$ cat src/rtl/fetch_stage.sv
// Fetch stage of the 3-stage pipeline.
// Owns the PC, issues one instruction-memory request at a time and fills the
// F/DE pipeline register. It handles downstream stall, redirects from execute,
// discarding of stale responses and insertion of NOP bubbles.
module fetch_stage #(
    parameter logic [31:0] RESET_PC  = 32'h0000_0000,
    parameter logic [31:0] NOP_INSTR = 32'h0000_0013
) (
    input  logic        clk,
    input  logic        rst,
    input  logic        stall,
    input  logic        br_taken,
    input  logic [31:0] br_target,
    output logic        imem_req,
    output logic [31:0] imem_addr,
    input  logic        imem_ready,
    input  logic        imem_rvalid,
    input  logic [31:0] imem_rdata,
    output logic [31:0] IR_F_DE,
    output logic [31:0] PC_F_DE,
    output logic        valid_F_DE
);

    // REQ: may issue a fetch; WAIT: one request outstanding;
    // HOLD: response parked because decode was stalled when it arrived.
    typedef enum logic [1:0] {
        S_REQ  = 2'd0,
        S_WAIT = 2'd1,
        S_HOLD = 2'd2
    } state_t;

    state_t      state_q,   state_d;
    logic [31:0] pc_q,      pc_d;
    logic [31:0] req_pc_q,  req_pc_d;
    logic        discard_q, discard_d;
    logic [31:0] hold_ir_q, hold_ir_d;
    logic [31:0] hold_pc_q, hold_pc_d;
    logic [31:0] ir_q,      ir_d;
    logic [31:0] pc_de_q,   pc_de_d;
    logic        valid_q,   valid_d;

    logic        deliver_s;
    logic [31:0] deliver_ir_s;
    logic [31:0] deliver_pc_s;
    logic [31:0] br_aligned_s;

    // Redirect targets are always word aligned; the low two bits are masked off.
    assign br_aligned_s = br_target & 32'hFFFF_FFFC;

    // The fetch address is the PC itself; a request is only offered in REQ
    // and is suppressed while reset or a redirect is present this cycle.
    always_comb begin
        imem_addr = pc_q;
        if ((state_q == S_REQ) && !rst && !br_taken) begin
            imem_req = 1'b1;
        end else begin
            imem_req = 1'b0;
        end
    end

    assign IR_F_DE    = ir_q;
    assign PC_F_DE    = pc_de_q;
    assign valid_F_DE = valid_q;

    // Next-state logic: redirect first, then the normal REQ/WAIT/HOLD flow,
    // then the F/DE register update (deliver, bubble or hold).
    always_comb begin
        state_d      = state_q;
        pc_d         = pc_q;
        req_pc_d     = req_pc_q;
        discard_d    = discard_q;
        hold_ir_d    = hold_ir_q;
        hold_pc_d    = hold_pc_q;
        ir_d         = ir_q;
        pc_de_d      = pc_de_q;
        valid_d      = valid_q;
        deliver_s    = 1'b0;
        deliver_ir_s = 32'h0000_0000;
        deliver_pc_s = 32'h0000_0000;

        if (br_taken) begin
            pc_d    = br_aligned_s;
            ir_d    = NOP_INSTR;
            valid_d = 1'b0;
            case (state_q)
                S_REQ: begin
                    state_d = S_REQ;
                end
                S_WAIT: begin
                    if (imem_rvalid) begin
                        // The in-flight response arrives now: drop it on the spot.
                        state_d   = S_REQ;
                        discard_d = 1'b0;
                    end else begin
                        // Response still pending: remember to throw it away.
                        state_d   = S_WAIT;
                        discard_d = 1'b1;
                    end
                end
                S_HOLD: begin
                    state_d = S_REQ;
                end
                default: begin
                    state_d = S_REQ;
                end
            endcase
        end else begin
            case (state_q)
                S_REQ: begin
                    if (imem_ready) begin
                        req_pc_d = pc_q;
                        pc_d     = pc_q + 32'd4;
                        state_d  = S_WAIT;
                    end else begin
                        state_d = S_REQ;
                    end
                end
                S_WAIT: begin
                    if (imem_rvalid) begin
                        if (discard_q) begin
                            discard_d = 1'b0;
                            state_d   = S_REQ;
                        end else if (!stall) begin
                            deliver_s    = 1'b1;
                            deliver_ir_s = imem_rdata;
                            deliver_pc_s = req_pc_q;
                            state_d      = S_REQ;
                        end else begin
                            hold_ir_d = imem_rdata;
                            hold_pc_d = req_pc_q;
                            state_d   = S_HOLD;
                        end
                    end else begin
                        state_d = S_WAIT;
                    end
                end
                S_HOLD: begin
                    if (!stall) begin
                        deliver_s    = 1'b1;
                        deliver_ir_s = hold_ir_q;
                        deliver_pc_s = hold_pc_q;
                        state_d      = S_REQ;
                    end else begin
                        state_d = S_HOLD;
                    end
                end
                default: begin
                    state_d = S_REQ;
                end
            endcase

            if (deliver_s) begin
                ir_d    = deliver_ir_s;
                pc_de_d = deliver_pc_s;
                valid_d = 1'b1;
            end else if (!stall) begin
                // Nothing to hand over and decode is free: insert a bubble.
                ir_d    = NOP_INSTR;
                valid_d = 1'b0;
            end else begin
                // Decode is stalled: keep the F/DE register as it is.
                ir_d    = ir_q;
                valid_d = valid_q;
            end
        end
    end

    // State register with synchronous reset; reset also abandons any outstanding fetch.
    always_ff @(posedge clk) begin
        if (rst) begin
            state_q   <= S_REQ;
            pc_q      <= RESET_PC;
            req_pc_q  <= 32'h0000_0000;
            discard_q <= 1'b0;
            hold_ir_q <= 32'h0000_0000;
            hold_pc_q <= 32'h0000_0000;
            ir_q      <= NOP_INSTR;
            pc_de_q   <= 32'h0000_0000;
            valid_q   <= 1'b0;
        end else begin
            state_q   <= state_d;
            pc_q      <= pc_d;
            req_pc_q  <= req_pc_d;
            discard_q <= discard_d;
            hold_ir_q <= hold_ir_d;
            hold_pc_q <= hold_pc_d;
            ir_q      <= ir_d;
            pc_de_q   <= pc_de_d;
            valid_q   <= valid_d;
        end
    end

endmodule
$ cat config.mk
export PLATFORM = asap7
export DESIGN_NAME = fetch_stage
export DESIGN_NICKNAME = d
export VERILOG_FILES = /design/src/rtl/fetch_stage.sv
export SDC_FILE = /design/constraint.sdc
export NUM_CORES = 1
export LEC_CHECK = 0
export BUFFER_PORTS_ARGS = -buffer_cell BUFx4_ASAP7_75t_R
export CORE_UTILIZATION = 50
export CORNER = WC
export CTS_BUF_LIST = BUFx16f_ASAP7_75t_R
export CTS_CLUSTER_DIAMETER = 25
export DETAILED_ROUTE_END_ITERATION = 6
export GPL_ROUTABILITY_DRIVEN = 1
export HOLD_SLACK_MARGIN = 6.0
export PLACE_DENSITY = 0.72
export SLEW_MARGIN = 10
export SYNTH_ARGS = -nofsm -noshare
export SYNTH_HDL_FRONTEND = slang
export SYNTH_SLANG_ARGS = --single-unit
$ cat constraint.sdc
# times in ps, capacitances in fF
create_clock -name clk -period 570 [get_ports clk]
set_input_delay 114 -clock clk [delete_from_list [all_inputs] [get_ports clk]]
set_output_delay 114 -clock clk [all_outputs]
set_load 5 [all_outputs]
==> results.json, run 1 <==
{
  "path_buf_inv": 2,
  "start_util": 0.509,
  "synth_area_sq_um": 135,
  "io_buffer_count": 161,
  "ir_drop_v": 0.00301,
  "grt_first_pass_wirelength_um": 4140,
  "hold_violations": 0,
  "synth_cells": 1086,
  "die_h_um": 18.4,
  "start_kind": "flip-flop",
  "ctsHoldBuffers": 0,
  "gp_congestion": 0.542,
  "status": "finished, final reports clean",
  "clockRootBuffer": "BUFx16f",
  "crit_family": "simple AND/OR/NAND/NOR gates",
  "postRouteAntennaNets": 0,
  "drt_iter0_markers": 285,
  "finClkSkew_ps": 8.82,
  "syn2layout_area_growth_pct": 10.7,
  "cap_violations": 0,
  "wirelength_um": 2630,
  "dr_total_vias": 8922,
  "slowest_delay_ps": 106,
  "critical_path_required_ps": 631,
  "syn_avg_cell_area_sq_um": 0.124,
  "cts-htree-levels": 4,
  "min_path_type": "in2reg",
  "setup-tns-final_ps": 0,
  "io_pins": 168,
  "insertion_delay_ps": 85,
  "gr-usage-all-layers": 0.0927,
  "crit_path_top_delay_cell": "DFFHQNx1",
  "dieArea_sq_um": 340,
  "placementRows": 60,
  "p_per_area_nw_per_um2": 4890,
  "worstPathCellList": "INVx1, AND4x1, NAND2x1, BUFx3, OAI22x1, OA211x2",
  "fin_ws_ps": 45.9,
  "setup-violations-final": 0,
  "synth_area_leaders": "DFFHQNx1 (41%), OA211x2 (12%), BUFx2 (12%)",
  "drcViolationCount": 0,
  "rsz0062_at_grt": "false",
  "cts_tree": "done",
  "synth_area_leader_cell": "DFFHQNx1",
  "synth.distinct_cells": 33,
  "power_uw": 731,
  "post-cts-setup-buffers": 0,
  "utilization": 0.564,
  "tightest_slew_ps": 218,
  "synth-seq-cells": 188,
  "cp_max_fo": 14,
  "ys_seq_area_frac": 0.406,
  "dr.pass1.iters": 4,
  "cts_sinks": 188,
  "n_antenna_cell": 0,
  "p_leak_nw": 2090,
  "drv_slew": 0,
  "core-area_sq_um": 265,
  "layout.cells.non_filler": 1202,
  "grt_pass1_vias": 8162,
  "cts.clk_slew.worst_paths_ps": 23,
  "max_clock_freq_mhz": 1910,
  "crit_type": "reg2reg",
  "synth_top_area_frac": 0.406,
  "preCtsSetupSlack_ps": 47.5,
  "crit_arrival_ps": 585,
  "cts_resized": 0,
  "clockBufferDepth": 2,
  "cts_made_buffers": 17,
  "placed_cells": 1170,
  "critPathCaptureType": "flip-flop",
  "dp_hpwl_um": 1820,
  "wl_per_cell_um": 2.19,
  "viasPerCell": 7.42,
  "drive_gt1_frac": 0.395,
  "nNetsFinal": 1139,
  "yosys_warnings": 1,
  "grt_overflow": 0,
  "min_period_over_period": 0.920,
  "finalCriticalPeriod_ps": 524,
  "slew_headroom": 0.319,
  "grt_max_degree": 73,
  "fp.dieW_um": 18.4
}
-- stage by stage --
| step | cell area (sq um) | hold slack (ps) |
|---|---|---|
| 2_1_floorplan | 135 | 84.3 |
| 3_3_place_gp | 141 | 94.2 |
| 3_5_place_dp | 141 | 95.0 |
| 4_1_cts | 149 | 72.0 |
| 5_1_grt | 149 | 68.3 |
| 6_report | 149 | 73.8 |
-- worst paths after layout --
path / start / to / slack [ps] / cells after the start
min reg2reg: req_pc_q[18]$_SDFFE_PP0P_ / req_pc_q[18]$_SDFFE_PP0P_ / 96 / 1
max reg2reg: state_q[0]$_SDFF_PP0_ / PC_F_DE[15]$_SDFFE_PP0P_ / 46 / 6
max: state_q[0]$_SDFF_PP0_ / PC_F_DE[15]$_SDFFE_PP0P_ / 46 / 6
min: br_target[21] / imem_addr[21]$_SDFFE_PP0P_ / 74 / 2
-- Yosys cell counts --
cell      number
AND2x2        18
AND3x1        10
AND4x1         1
AO21x1        35
AO221x1       23
AO22x1         2
AO22x2         8
AO32x1         5
AOI211x1       1
AOI21x1        3
BUFx2        214
BUFx3          6
BUFx4f         2
BUFx6f         4
DFFHQNx1     188
INVx1        162
INVx2          1
NAND2x1       89
NAND3x1        1
NOR2x1        21
OA211x2      139
OA21x2         7
OA222x2       11
OAI21x1        4
OAI22x1       30
OR2x2          4
OR3x1         45
OR4x1         18
OR4x2          5
OR5x1          7
TIELOx1        1
XNOR2x1        6
XNOR2x2       15
-- routing by layer --
metal,global-route usage,up-vias,wire length [um]
M7,0,-,0
M5,0.0327,0,123
M6,0,0,0
M2,0.226,4801,1080
M3,0.169,503,1200
M1,-,3494,-
M4,0.0301,124,225
-- worst register-to-register path: cells and delay by family (launching register included) --
| kind | cells | stage delay (ps) |
|---|---|---|
| buffers and inverters | 2 | 116 |
| and+or+nand+nor | 2 | 205 |
| AOI/OAI and AO/OA | 2 | 73 |
| DFF | 1 | 106 |
-- registers in the layout, indices dropped and copies added, names as in the netlist --
| signal | cells |
|---|---|
| IR_F_DE | 32 |
| hold_ir_q | 32 |
| PC_F_DE | 30 |
| hold_pc_q | 30 |
| imem_addr | 30 |
| req_pc_q | 30 |
| state_q | 2 |
| discard_q | 1 |
| valid_F_DE | 1 |
-- logic make-up (layout without fill, tap and decap cells) --
family / Yosys count / after routing / share of synthesized area
flops: 188 / 188 / 0.406
compound gates: 268 / 268 / 0.242
simple gates: 219 / 219 / 0.147
other cells: 1 / 4 / 0.000324
buf+inv: 389 / 382 / 0.179
xor+xnor: 21 / 21 / 0.0256
-- final cells by class --
type / instances / area, sq um
repair buffers: 187 / 19.0
inverters: 163 / 7.19
fillers: 1318 / 116
multi-input cells: 508 / 56.0
well taps: 120 / 3.50
flip-flops and latches: 188 / 54.8
clock inverters: 14 / 3.02
clock buffers: 18 / 5.77
tie cells: 4 / 0.175
-- layout by cell type (no fill, tap or decap), drive strengths merged, types with 18 or more instances in the layout --
cell type  instances
OR4               23
DFFHQN           188
OAI22             30
XNOR2             21
AO21              35
AND2              18
OR3               45
INV              169
NAND2             89
BUF              205
NOR2              21
OA211            139
AO221             23
-- power by group --
group	switching (mW)	internal, mW
sequential	0.00883	0.322
combinational	0.0401	0.0378
clock	0.138	0.182
No activity file was read; power rests on OpenSTA's default activity.
==> run 2, diff against run 1 <==
==> config.mk (replaced) <==
export PLATFORM = asap7
export DESIGN_NAME = fetch_stage
export DESIGN_NICKNAME = d
export VERILOG_FILES = /design/src/rtl/fetch_stage.sv
export SDC_FILE = /design/constraint.sdc
export NUM_CORES = 1
export LEC_CHECK = 0
export BUFFER_PORTS_ARGS = -buffer_cell BUFx4_ASAP7_75t_R
export CELL_PAD_IN_SITES_DETAIL_PLACEMENT = 0
export CELL_PAD_IN_SITES_GLOBAL_PLACEMENT = 1
export CORE_UTILIZATION = 45
export CORNER = WC
export CTS_BUF_LIST = BUFx16f_ASAP7_75t_R
export CTS_CLUSTER_DIAMETER = 25
export DETAILED_ROUTE_END_ITERATION = 6
export GPL_ROUTABILITY_DRIVEN = 0
export HOLD_SLACK_MARGIN = 6.0
export PLACE_DENSITY = 0.81
export SLEW_MARGIN = 20
export SYNTH_ARGS = -nofsm -noshare
export SYNTH_HDL_FRONTEND = slang
export SYNTH_SLANG_ARGS = --single-unit
==> results.json, run 2 (synthesis results as in run 1) <==
{
  "status": "finished, final reports clean",
  "post-cts-setup-buffers": 0,
  "critPathCaptureType": "flip-flop",
  "clockBufferDepth": 2,
  "holdPathStages": 2,
  "ir_drop_v": 0.00283,
  "rr_worst_depth": 6,
  "drv_slew": 0,
  "grt_first_pass_wirelength_um": 4150,
  "grt_max_degree": 65,
  "crit_type": "reg2reg",
  "finClkSkew_ps": 10.1,
  "min_path_type": "in2reg",
  "min_from": "br_target[30]",
  "cts_tree": "done",
  "min_period_over_period": 0.859,
  "multiInputGateArea_sq_um": 56.0,
  "die_h_um": 19.3,
  "placementRows": 63,
  "r2r_slack_ps": 80,
  "tightest_slew_ps": 205,
  "cts_resized": 0,
  "viasPerCell": 7.35,
  "setup-violations-final": 0,
  "dr.pass1.iters": 4,
  "hold_violations": 0,
  "path_buf_inv": 2,
  "cp_max_fo": 41,
  "cp.depth": 6,
  "grt_overflow": 0,
  "r2r_end": "IR_F_DE[4]$_SDFFE_PP1P_",
  "finalCriticalPeriod_ps": 490,
  "gr-usage-all-layers": 0.0871,
  "io_pins": 168,
  "p_per_area_nw_per_um2": 4900,
  "insertion_delay_ps": 86,
  "clockRootBuffer": "BUFx16f",
  "n_antenna_cell": 0,
  "cts_made_buffers": 17,
  "crit_family": "buffers and inverters",
  "grt_pass1_vias": 8081,
  "max_clock_freq_mhz": 2040,
  "cts-htree-levels": 4,
  "drt_iter0_markers": 250,
  "crit_arrival_ps": 551,
  "wirelength_um": 2660,
  "io_buffer_count": 161,
  "layout_commonest_cell": "DFFHQNx1",
  "seq_area_sq_um": 54.8,
  "rr_startpoint": "state_q[0]$_SDFF_PP0_",
  "m4_length_um": 245,
  "endpoint": "IR_F_DE[4]$_SDFFE_PP1P_",
  "wl_per_cell_um": 2.21,
  "nNetsFinal": 1136,
  "slowest_delay_ps": 116,
  "cts_sinks": 188,
  "start_util": 0.459,
  "p_leak_nw": 2070,
  "startpoint": "state_q[0]$_SDFF_PP0_",
  "ctsHoldBuffers": 0,
  "worstPathCellList": "INVx1, AND4x1, BUFx2, AND2x2, AO221x1, AO21x1",
  "slew_headroom": 0.359,
  "power_uw": 726,
  "drcViolationCount": 0,
  "start_kind": "flip-flop",
  "cap_violations": 0,
  "fp.dieW_um": 19.3,
  "placed_cells": 1173,
  "setup-tns-final_ps": 0,
  "wl_m3_um": 1180,
  "dieArea_sq_um": 373,
  "dp_hpwl_um": 1860,
  "rsz0062_at_grt": "false",
  "dr_total_vias": 8852,
  "drive_gt1_frac": 0.393,
  "wl_m2_um": 1120,
  "crit_path_top_delay_cell": "BUFx2",
  "core-area_sq_um": 294,
  "critical_path_required_ps": 631,
  "nFillCells": 1522,
  "cts.clk_slew.worst_paths_ps": 20,
  "layout_common_cells": "DFFHQNx1 (188), INVx1 (162), BUFx4 (161)",
  "layout.cells.non_filler": 1205,
  "syn2layout_area_growth_pct": 9.87,
  "postRouteAntennaNets": 0,
  "utilization": 0.504
}
-- run 2: cell types whose count changed in the layout (fill, tap and decap cells not counted), sizes merged --
| cell | previous run | this run |
|---|---|---|
| BUF | 205 | 202 |
| INV | 169 | 174 |
| CKINVDC | 8 | 3 |
-- run 2: worst reg2reg max path, delay by kind of cell (launching register included) --
family / cells / stage delay (ps)
buffers and inverters: 2 / 153
AOI/OAI and AO/OA: 2 / 70
and+or+nand+nor: 2 / 140
DFF: 1 / 105
-- run 2: cell type report --
| cell class | instances | share of cell area |
|---|---|---|
| clock buffer | 18 | 0.0390 |
| clock inverter | 14 | 0.0133 |
| inverter | 163 | 0.0485 |
| multi-input combinational | 508 | 0.378 |
| sequential | 188 | 0.370 |
| tap | 126 | 0.0248 |
| tie | 4 | 0.00118 |
| timing repair buffer | 184 | 0.126 |
-- run 2: worst min path at each step --
stage / endpoint / slack (ps)
2_1_floorplan: req_pc_q[18]$_SDFFE_PP0P_ / 84
3_3_place_gp: req_pc_q[18]$_SDFFE_PP0P_ / 92
3_5_place_dp: req_pc_q[18]$_SDFFE_PP0P_ / 93
4_1_cts: imem_addr[30]$_SDFFE_PP0P_ / 73
5_1_grt: imem_addr[27]$_SDFFE_PP0P_ / 70
6_report: imem_addr[30]$_SDFFE_PP0P_ / 71
-- run 2: metrics by stage --
step | instance area [sq um] | worst slack [ps] | hold slack, ps
floorplan | 135 | 139 | 84.3
detailed placement | 140 | 61.4 | 92.9
global route | 148 | 57.9 | 69.6
CTS | 148 | 76.6 | 72.6
finish | 148 | 80.3 | 71.3
global placement | 140 | 62.4 | 91.8
-- run 2: metal layers --
layer | vias up | part of all wire | global-route usage
M1 | 3487 | - | -
M2 | 4720 | 0.42 | 0.213
M3 | 521 | 0.44 | 0.158
M4 | 124 | 0.092 | 0.0310
M5 | 0 | 0.043 | 0.0260
M6 | 0 | 0 | 0
M7 | - | 0 | 0
-- run 2: power breakdown --
group	internal, mW	switching, mW	leakage [nW]
Combinational	0.0379	0.0402	1430
Sequential	0.322	0.00871	492
Clock	0.181	0.134	150
==> run 3, diff against run 2 <==
--- a/config.mk
+++ b/config.mk
@@ -8,14 +8,14 @@
 export BUFFER_PORTS_ARGS = -buffer_cell BUFx4_ASAP7_75t_R
 export CELL_PAD_IN_SITES_DETAIL_PLACEMENT = 0
 export CELL_PAD_IN_SITES_GLOBAL_PLACEMENT = 1
-export CORE_UTILIZATION = 45
+export CORE_UTILIZATION = 40
 export CORNER = WC
 export CTS_BUF_LIST = BUFx16f_ASAP7_75t_R
 export CTS_CLUSTER_DIAMETER = 25
 export DETAILED_ROUTE_END_ITERATION = 6
 export GPL_ROUTABILITY_DRIVEN = 0
 export HOLD_SLACK_MARGIN = 6.0
-export PLACE_DENSITY = 0.81
+export PLACE_DENSITY = 0.74
 export SLEW_MARGIN = 20
 export SYNTH_ARGS = -nofsm -noshare
 export SYNTH_HDL_FRONTEND = slang
==> results.json, run 3 (synthesis results as in run 1) <==
{
  "viasPerCell": 7.41,
  "worstPathCellList": "NAND3x1, BUFx2, OR5x1, XNOR2x2, AO21x1, AND2x2",
  "syn2layout_area_growth_pct": 9.52,
  "crit_type": "reg2reg",
  "clockBufferDepth": 2,
  "cts-htree-levels": 4,
  "io_buffer_count": 161,
  "setup-violations-final": 0,
  "status": "finished, final reports clean",
  "dp_hpwl_um": 1910,
  "finalCriticalPeriod_ps": 487,
  "cp_max_fo": 20,
  "crit_path_top_delay_cell": "DFFHQNx1",
  "start_util": 0.407,
  "holdWs_ps": 72.5,
  "drcViolationCount": 0,
  "drv_slew": 0,
  "max_clock_freq_mhz": 2050,
  "cap_violations": 0,
  "start_kind": "flip-flop",
  "min_period_over_period": 0.854,
  "wl_per_cell_um": 2.29,
  "critPathCaptureType": "flip-flop",
  "nNetsFinal": 1135,
  "placementRows": 67,
  "min_path_type": "in2reg",
  "grt_overflow": 0,
  "layout_commonest_cell": "DFFHQNx1",
  "endpoint": "imem_addr[8]$_SDFFE_PP0P_",
  "postRouteAntennaNets": 0,
  "cts_tree": "done",
  "fp.dieW_um": 20.4,
  "cts_made_buffers": 17,
  "cts_resized": 0,
  "rsz0062_at_grt": "false",
  "drive_gt1_frac": 0.392,
  "dieArea_sq_um": 415,
  "r2r_slack_ps": 83,
  "crit_family": "simple AND/OR/NAND/NOR gates",
  "crit_arrival_ps": 566,
  "clockRootBuffer": "BUFx16f",
  "ir_drop_v": 0.00276,
  "gr-usage-all-layers": 0.0799,
  "p_per_area_nw_per_um2": 4970,
  "grt_first_pass_wirelength_um": 4200,
  "rr_startpoint": "state_q[0]$_SDFF_PP0_",
  "setup-tns-final_ps": 0,
  "grt_max_degree": 75,
  "hold_violations": 0,
  "ctsHoldBuffers": 0,
  "cp.depth": 6,
  "dr_total_vias": 8984,
  "holdPathStages": 2,
  "grt_pass1_vias": 7871,
  "post-cts-setup-buffers": 0,
  "critical_path_required_ps": 649,
  "cts_sinks": 188,
  "io_pins": 168,
  "drt_iter0_markers": 274,
  "insertion_delay_ps": 86,
  "n_antenna_cell": 0,
  "slew_headroom": 0.333,
  "dr.pass1.iters": 4,
  "wirelength_um": 2780,
  "finClkSkew_ps": 8.96,
  "rr_worst_depth": 6,
  "path_buf_inv": 1,
  "core-area_sq_um": 331,
  "cts.clk_slew.worst_paths_ps": 21,
  "layout_common_cells": "DFFHQNx1 (188), INVx1 (162), BUFx4 (161)",
  "slowest_delay_ps": 104,
  "p_leak_nw": 2070,
  "tightest_slew_ps": 213,
  "die_h_um": 20.4,
  "startpoint": "state_q[0]$_SDFF_PP0_",
  "r2r_end": "imem_addr[8]$_SDFFE_PP0P_"
}
==> run 3: worst min path at each step <==
| stage | start | endpoint | slack [ps] |
|---|---|---|---|
| CTS | br_target[30] | imem_addr[30]$_SDFFE_PP0P_ | 70 |
| detailed placement | req_pc_q[18]$_SDFFE_PP0P_ | req_pc_q[18]$_SDFFE_PP0P_ | 97 |
| global placement | req_pc_q[18]$_SDFFE_PP0P_ | req_pc_q[18]$_SDFFE_PP0P_ | 95 |
| finish | br_target[20] | imem_addr[20]$_SDFFE_PP0P_ | 73 |
| floorplan | req_pc_q[18]$_SDFFE_PP0P_ | req_pc_q[18]$_SDFFE_PP0P_ | 84 |
| global route | br_target[30] | imem_addr[30]$_SDFFE_PP0P_ | 71 |
==> run 3: layout make-up <==
class	count	area, sq um
fill	1689	183
multi-input combinational	508	56.0
sequential	188	54.8
timing repair buffer	183	18.3
inverter	163	7.19
clock buffer	20	6.42
tap	134	3.91
clock inverter	12	0.977
tie	4	0.175
==> run 3: per-layer routing <==
layer,up-vias,routed length [um],GRT usage
M1,3486,-,-
M2,4897,1210,0.199
M3,477,1240,0.142
M4,124,214,0.0276
M5,0,116,0.0246
M6,0,0,0
M7,-,0,0
==> run 3: report_power, final <==
part,internal (mW),leakage (nW),switching [mW]
Combinational,0.0376,1420,0.0404
Sequential,0.323,492,0.00875
Clock,0.195,157,0.128
==> run 3: through the flow <==
step | power (mW) | worst slack, ps | instance area, sq um | cells | utilization
6_report | 0.735 | 83.1 | 148 | 1212 | 0.446
5_1_grt | 0.751 | 62.7 | 148 | 1212 | 0.446
4_1_cts | 0.739 | 86.3 | 148 | 1212 | 0.446
3_5_place_dp | 0.420 | 54.0 | 140 | 1180 | 0.424
3_3_place_gp | 0.420 | 55.6 | 140 | 1180 | 0.424
2_1_floorplan | 0.403 | 139 | 135 | 1089 | -
